[config.mk]
export PLATFORM = ihp-sg13g2
export DESIGN_NAME = jk_cmd_driver
export DESIGN_NICKNAME = d
export VERILOG_FILES = /design/src/rtl/jk_pkg.sv /design/src/rtl/jk_cmd_fifo.sv /design/src/rtl/jk_cmd_driver.sv
export SDC_FILE = /design/constraint.sdc
export NUM_CORES = 1
export LEC_CHECK = 0
export ABC_AREA = 1
export BUFFER_PORTS_ARGS = -buffer_cell sg13g2_buf_2
export CAP_MARGIN = 40
export CORE_UTILIZATION = 63
export DETAILED_ROUTE_END_ITERATION = 12
export PLACE_DENSITY = 0.93
export SKIP_CTS_REPAIR_TIMING = 1
export SYNTH_ARGS = -nofsm -noshare
export SYNTH_HDL_FRONTEND = slang
export SYNTH_HIERARCHICAL = 1
export SYNTH_SLANG_ARGS = --single-unit
[constraint.sdc]
create_clock -name clk -period 2.39 [get_ports clk]
set_input_delay 0.478 -clock clk [delete_from_list [all_inputs] [get_ports clk]]
set_output_delay 0.478 -clock clk [all_outputs]
set_load 0.01 [all_outputs]
[src/rtl/jk_pkg.sv]
// Shared definitions for the JK flip-flop command driver.
// Holds the command opcode encoding, the driver FSM state encoding and the
// helper that predicts the flip-flop output after a command.
package jk_pkg;

    // Command opcodes as carried on cmd_op
    localparam logic [1:0] OP_HOLD   = 2'b00;
    localparam logic [1:0] OP_SET    = 2'b01;
    localparam logic [1:0] OP_RESET  = 2'b10;
    localparam logic [1:0] OP_TOGGLE = 2'b11;

    // Driver FSM states
    typedef enum logic [1:0] {
        ST_IDLE  = 2'b00,
        ST_DRIVE = 2'b01,
        ST_CHECK = 2'b10,
        ST_DWELL = 2'b11
    } jk_state_t;

    // Value q must take after the flip-flop has seen one command pulse
    function automatic logic expected_q(input logic [1:0] op, input logic q_prev);
        logic result;
        case (op)
            OP_SET:    result = 1'b1;
            OP_RESET:  result = 1'b0;
            OP_TOGGLE: result = ~q_prev;
            OP_HOLD:   result = q_prev;
            default:   result = q_prev;
        endcase
        return result;
    endfunction

endpackage

[src/rtl/jk_cmd_fifo.sv]
// Synchronous command FIFO, DEPTH entries of W bits.
// Ports:
//   clk, rstn        clock and asynchronous active-low reset (clears pointers/count)
//   push, din        write request and data; ignored while full
//   pop, dout        read request and head-of-queue data; pop ignored while empty
//   full, empty      occupancy flags derived from the registered count
//   count            number of stored entries (0..DEPTH)
module jk_cmd_fifo #(
    parameter int DEPTH = 4,
    parameter int W     = 10
) (
    input  logic                       clk,
    input  logic                       rstn,
    input  logic                       push,
    input  logic [W-1:0]               din,
    input  logic                       pop,
    output logic [W-1:0]               dout,
    output logic                       full,
    output logic                       empty,
    output logic [$clog2(DEPTH):0]     count
);

    localparam int AW   = $clog2(DEPTH);
    localparam int CNTW = AW + 1;

    logic [W-1:0]    mem_r [DEPTH];
    logic [AW-1:0]   wr_ptr_r;
    logic [AW-1:0]   rd_ptr_r;
    logic [CNTW-1:0] count_r;
    logic            push_ok_s;
    logic            pop_ok_s;

    assign full      = (count_r == CNTW'(DEPTH));
    assign empty     = (count_r == CNTW'(0));
    assign count     = count_r;
    assign dout      = mem_r[rd_ptr_r];
    assign push_ok_s = push && !full;
    assign pop_ok_s  = pop && !empty;

    // Storage array write; contents need no reset because count gates reads
    always_ff @(posedge clk) begin
        if (push_ok_s) begin
            mem_r[wr_ptr_r] <= din;
        end
    end

    // Pointer and occupancy tracking; pointers wrap naturally since DEPTH is a power of two
    always_ff @(posedge clk or negedge rstn) begin
        if (!rstn) begin
            wr_ptr_r <= {AW{1'b0}};
            rd_ptr_r <= {AW{1'b0}};
            count_r  <= {CNTW{1'b0}};
        end else begin
            if (push_ok_s) begin
                wr_ptr_r <= wr_ptr_r + AW'(1);
            end
            if (pop_ok_s) begin
                rd_ptr_r <= rd_ptr_r + AW'(1);
            end
            case ({push_ok_s, pop_ok_s})
                2'b10:   count_r <= count_r + CNTW'(1);
                2'b01:   count_r <= count_r - CNTW'(1);
                default: count_r <= count_r;
            endcase
        end
    end

endmodule

[src/rtl/jk_cmd_driver.sv]
// Command driver for a JK flip-flop.
// Queues set/reset/toggle/hold commands, turns each into a one-cycle j/k
// pulse, checks the flip-flop's q afterwards and waits a per-command dwell.
// Ports:
//   clk, rstn            clock and asynchronous active-low reset
//   cmd_valid/cmd_ready  command handshake; ready is simply "FIFO not full"
//   cmd_op, cmd_dwell    opcode and post-check idle cycles
//   j, k                 registered pulses to the flip-flop
//   q_fb                 flip-flop q feedback
//   busy                 FSM active or commands still queued
//   err, err_clr         sticky q mismatch flag and its synchronous clear
//   done_cnt             wrapping count of completed commands
module jk_cmd_driver
    import jk_pkg::*;
#(
    parameter int DEPTH = 4,
    parameter int DW    = 8,
    parameter int CW    = 16
) (
    input  logic          clk,
    input  logic          rstn,
    input  logic          cmd_valid,
    output logic          cmd_ready,
    input  logic [1:0]    cmd_op,
    input  logic [DW-1:0] cmd_dwell,
    output logic          j,
    output logic          k,
    input  logic          q_fb,
    output logic          busy,
    output logic          err,
    input  logic          err_clr,
    output logic [CW-1:0] done_cnt
);

    localparam int CNTW = $clog2(DEPTH) + 1;

    jk_state_t        state_r, state_nxt_s;
    logic [1:0]       op_r, op_nxt_s;
    logic [DW-1:0]    dwell_r, dwell_nxt_s;
    logic [DW-1:0]    dwell_cnt_r, dwell_cnt_nxt_s;
    logic             q_prev_r, q_prev_nxt_s;
    logic             j_r, j_nxt_s;
    logic             k_r, k_nxt_s;
    logic             err_r, err_nxt_s;
    logic [CW-1:0]    done_r, done_nxt_s;
    logic             pop_s;
    logic             full_s;
    logic             empty_s;
    logic [CNTW-1:0]  count_s;
    logic [DW+1:0]    head_s;

    jk_cmd_fifo #(
        .DEPTH (DEPTH),
        .W     (DW + 2)
    ) u_fifo (
        .clk   (clk),
        .rstn  (rstn),
        .push  (cmd_valid),
        .din   ({cmd_op, cmd_dwell}),
        .pop   (pop_s),
        .dout  (head_s),
        .full  (full_s),
        .empty (empty_s),
        .count (count_s)
    );

    assign cmd_ready = !full_s;
    assign busy      = (state_r != ST_IDLE) || (count_s != CNTW'(0));
    assign j         = j_r;
    assign k         = k_r;
    assign err       = err_r;
    assign done_cnt  = done_r;

    // Next-state, j/k pulse generation, q check and dwell countdown
    always_comb begin
        state_nxt_s     = state_r;
        op_nxt_s        = op_r;
        dwell_nxt_s     = dwell_r;
        dwell_cnt_nxt_s = dwell_cnt_r;
        q_prev_nxt_s    = q_prev_r;
        j_nxt_s         = 1'b0;
        k_nxt_s         = 1'b0;
        done_nxt_s      = done_r;
        pop_s           = 1'b0;
        if (err_clr) begin
            err_nxt_s = 1'b0;
        end else begin
            err_nxt_s = err_r;
        end
        case (state_r)
            ST_IDLE: begin
                if (!empty_s) begin
                    pop_s        = 1'b1;
                    op_nxt_s     = head_s[DW+1:DW];
                    dwell_nxt_s  = head_s[DW-1:0];
                    q_prev_nxt_s = q_fb;
                    // Opcode bit 0 maps to J and bit 1 to K
                    j_nxt_s      = head_s[DW];
                    k_nxt_s      = head_s[DW+1];
                    state_nxt_s  = ST_DRIVE;
                end else begin
                    state_nxt_s  = ST_IDLE;
                end
            end
            ST_DRIVE: begin
                state_nxt_s = ST_CHECK;
            end
            ST_CHECK: begin
                // A mismatch set outranks a clear in the same cycle
                if (q_fb != expected_q(op_r, q_prev_r)) begin
                    err_nxt_s = 1'b1;
                end else begin
                    err_nxt_s = err_nxt_s;
                end
                done_nxt_s = done_r + CW'(1);
                if (dwell_r == {DW{1'b0}}) begin
                    state_nxt_s = ST_IDLE;
                end else begin
                    dwell_cnt_nxt_s = dwell_r;
                    state_nxt_s     = ST_DWELL;
                end
            end
            ST_DWELL: begin
                if (dwell_cnt_r == DW'(1)) begin
                    state_nxt_s = ST_IDLE;
                end else begin
                    dwell_cnt_nxt_s = dwell_cnt_r - DW'(1);
                end
            end
            default: begin
                state_nxt_s = ST_IDLE;
            end
        endcase
    end

    // State and datapath registers
    always_ff @(posedge clk or negedge rstn) begin
        if (!rstn) begin
            state_r     <= ST_IDLE;
            op_r        <= OP_HOLD;
            dwell_r     <= {DW{1'b0}};
            dwell_cnt_r <= {DW{1'b0}};
            q_prev_r    <= 1'b0;
            j_r         <= 1'b0;
            k_r         <= 1'b0;
            err_r       <= 1'b0;
            done_r      <= {CW{1'b0}};
        end else begin
            state_r     <= state_nxt_s;
            op_r        <= op_nxt_s;
            dwell_r     <= dwell_nxt_s;
            dwell_cnt_r <= dwell_cnt_nxt_s;
            q_prev_r    <= q_prev_nxt_s;
            j_r         <= j_nxt_s;
            k_r         <= k_nxt_s;
            err_r       <= err_nxt_s;
            done_r      <= done_nxt_s;
        end
    end

endmodule

==> flow_metrics.tcl <==
set metrics [dict create \
    synthFlopType "dfrbpq_1" \
    hold_path_depth 1 \
    p_per_area_mw_per_mm2 638 \
    wl_per_cell_um 23.6 \
    rsz0062_at_grt "no" \
    synth.distinct_cells 26 \
    taps 0 \
    startpoint_type "flip-flop" \
    rows 27 \
    die_h_um 142 \
    drive_above_1_share_pct 12.3 \
    fin_crit_sh_pct 65.9 \
    ys_seq_area_share_pct 58.9 \
    slew_viol_final 0 \
    regToRegStartpoint "state_r[1]$_DFFE_PN0P_" \
    power.leakage_nw 215 \
    synth_seq_cells 87 \
    metal2_usage_pct 25.6 \
    core_area_mm2 0.0109 \
    syn_avg_cell_area_um2 16.9 \
    worst_ep_arrival_time_ns 1.78 \
    cts.clk_slew.worst_paths_ns 0.03 \
    drtPass1Iterations 4 \
    synth_common_cells "88 x nand2_1, 87 x dfrbpq_1, 60 x o21ai_1" \
    start_util_pct 66.5 \
    synth_area_mm2 0.00724 \
    finalCriticalPeriod_ns 1.58 \
    ir_worst_vdd_mv 5.05 \
    yosysMostFrequentCell "nand2_1" \
    path_cells "inv_4, nor2_2, nand4_1, nor3_2, nand3_1, nor3_2, nand3_1, xnor2_1" \
    gp_congestion 0.473 \
    cts.sinks 87 \
    grt_use_metal4_pct 0.138 \
    layout.nets 551 \
    worstRegToRegCells 8 \
    fill_cells 428 \
    antenna_found_initial 0 \
    netlist_instances 429 \
    routed-via-count 3269 \
    worst-setup-path-type "flip-flop to flip-flop" \
    status "finished with violations" \
    fin_setup_tns_ns 0 \
    io_buffer_count 35 \
    clockBufferDepth 2 \
    die_area_mm2 0.0202 \
    yosys_warnings 4 \
    via_per_inst 6.02 \
    critical_path.startpoint "state_r[1]$_DFFE_PN0P_" \
    boundaryPins 36 \
    busiest_layer "Metal2" \
    grt_max_degree 17 \
    violations "max-fanout violations" \
    crit_required_ns 2.60 \
    power_mw 5.32 \
    worstHoldStart "u_fifo/wr_ptr_r[0]$_DFFE_PN0P_" \
    yosysTopAreaCell "dfrbpq_1" \
    hpwl_mm 9.25 \
    critPathMaxStageDelay_ns 0.25 \
    final-setup-viol-count 0 \
    skew_ns 0.00482 \
    grt_first_pass_wirelength_mm 20.8 \
    cts_max_level 4 \
    fmax_mhz 635 \
    metal3_usage_pct 12.4 \
    hp-class "flip-flop to flip-flop" \
    die_x_um 142 \
    syn_to_final_growth_pct 15.3 \
    drv_fanout 1 \
    num_antenna_cells 0 \
    cts-root-buf "buf_4" \
    cts_tree "built" \
    grt_pass1_vias 3258 \
    drv_cap 0 \
    grt_usage_pct 9.13 \
    yosys-top-cells-area "dfrbpq_1 59%, nand2_1 8.8%, o21ai_1 7.5%" \
    cts_buffers 17 \
    endpoint_kind "flip-flop" \
    relSlewSlack_pct 81.5 \
    worst-path-max-fanout 6 \
    ant_nets 0 \
    grt.overflow.total 0 \
    synth_top_area_share_pct 58.9 \
    hold_viol_final 0 \
    first_iter_violations 342 \
    drc 0 \
    routed_wl_mm 12.8 \
    worst_pin_slew_ns 0.464 \
    clock_latency_ns 0.33 \
    cpMaxStageDelayCell "nand4_1" \
]
-- power by group --
| part | switching, mW | internal, mW |
|---|---|---|
| logic | 0.829 | 0.503 |
| clock network | 0.366 | 0.515 |
| registers | 0.283 | 2.82 |
-- placed cells by master (no fill, tap or decap) --
cell type	count
a21o_1	3
a21oi_1	36
a21oi_2	1
a22oi_1	14
and2_1	1
buf_1	27
buf_2	37
buf_4	1
buf_8	16
dfrbpq_1	87
inv_1	59
inv_4	1
mux2_1	5
nand2_1	88
nand2_2	5
nand3_1	9
nand4_1	5
nor2_1	12
nor2_2	3
nor2b_1	6
nor3_1	5
nor3_2	3
nor4_1	3
o21ai_1	60
tiehi	40
xnor2_1	12
xor2_1	4
-- worst max-delay path: cells and delay by family (launching register included) --
| kind | cells | cell delay (ns) |
|---|---|---|
| and+or+nand+nor | 6 | 1.06 |
| xor gates and xnor gates | 1 | 0.12 |
| DFF | 1 | 0.24 |
| buffers and inverters | 1 | 0.04 |
-- routing by layer --
layer / routed length (um) / up-vias
Metal1: - / 1667
Metal2: 6950 / 1466
Metal3: 5050 / 136
Metal4: 840 / 0
Metal5: 0 / -
-- path summary, 6_finish.rpt --
check | slack [ns] | endpoint
max in group asynchronous | 1.36 | u_fifo/wr_ptr_r[1]$_DFFE_PN0P_
max reg2reg | 0.81 | done_cnt[15]$_DFFE_PN0P_
min in group asynchronous | 0.36 | done_cnt[6]$_DFFE_PN0P_
min reg2reg | 0.29 | u_fifo/wr_ptr_r[0]$_DFFE_PN0P_
min | 0.29 | u_fifo/wr_ptr_r[0]$_DFFE_PN0P_
max | 0.81 | done_cnt[15]$_DFFE_PN0P_
-- metrics by stage --
stage	std cells	setup WS (ns)	area, um^2	hold slack (ns)	util [%]
after floorplan	468	0.982	7520	0.260	-
after global placement	517	0.940	7910	0.268	72.7
after detailed placement	517	0.887	7910	0.281	72.7
after CTS	543	0.837	8350	0.282	76.7
after global routing	543	0.666	8350	0.277	76.7
final	543	0.814	8350	0.291	76.7
-- logic make-up (layout without fill, tap and decap cells) --
group | count (synthesis) | in the layout | synth area share (%)
compound gates | 114 | 114 | 14.9
xor+xnor | 16 | 16 | 3.21
mux | 5 | 5 | 1.25
other cells | 1 | 40 | 0.100
simple gates | 140 | 140 | 15.7
buf+inv | 66 | 141 | 5.92
flops | 87 | 87 | 58.9
-- layout make-up --
type,count,area [um^2],area share (%)
timing repair buffer,64,532,6.37
sequential,87,4260,51.1
tie,40,290,3.48
clock buffer,17,392,4.70
clock inverter,9,49.0,0.587
inverter,51,283,3.39
multi-input combinational,275,2540,30.4
-- flip-flops by register name, indices dropped and copies added (netlist names) --
signal,flops
dwell_cnt_r,8
u_fifo/wr_ptr_r,2
dwell_r,8
op_r,2
k,1
u_fifo/rd_ptr_r,2
j,1
u_fifo/count,3
state_r,2
q_prev_r,1
u_fifo/mem_r,40
err,1
done_cnt,16
(Power assumes the default switching activity.)
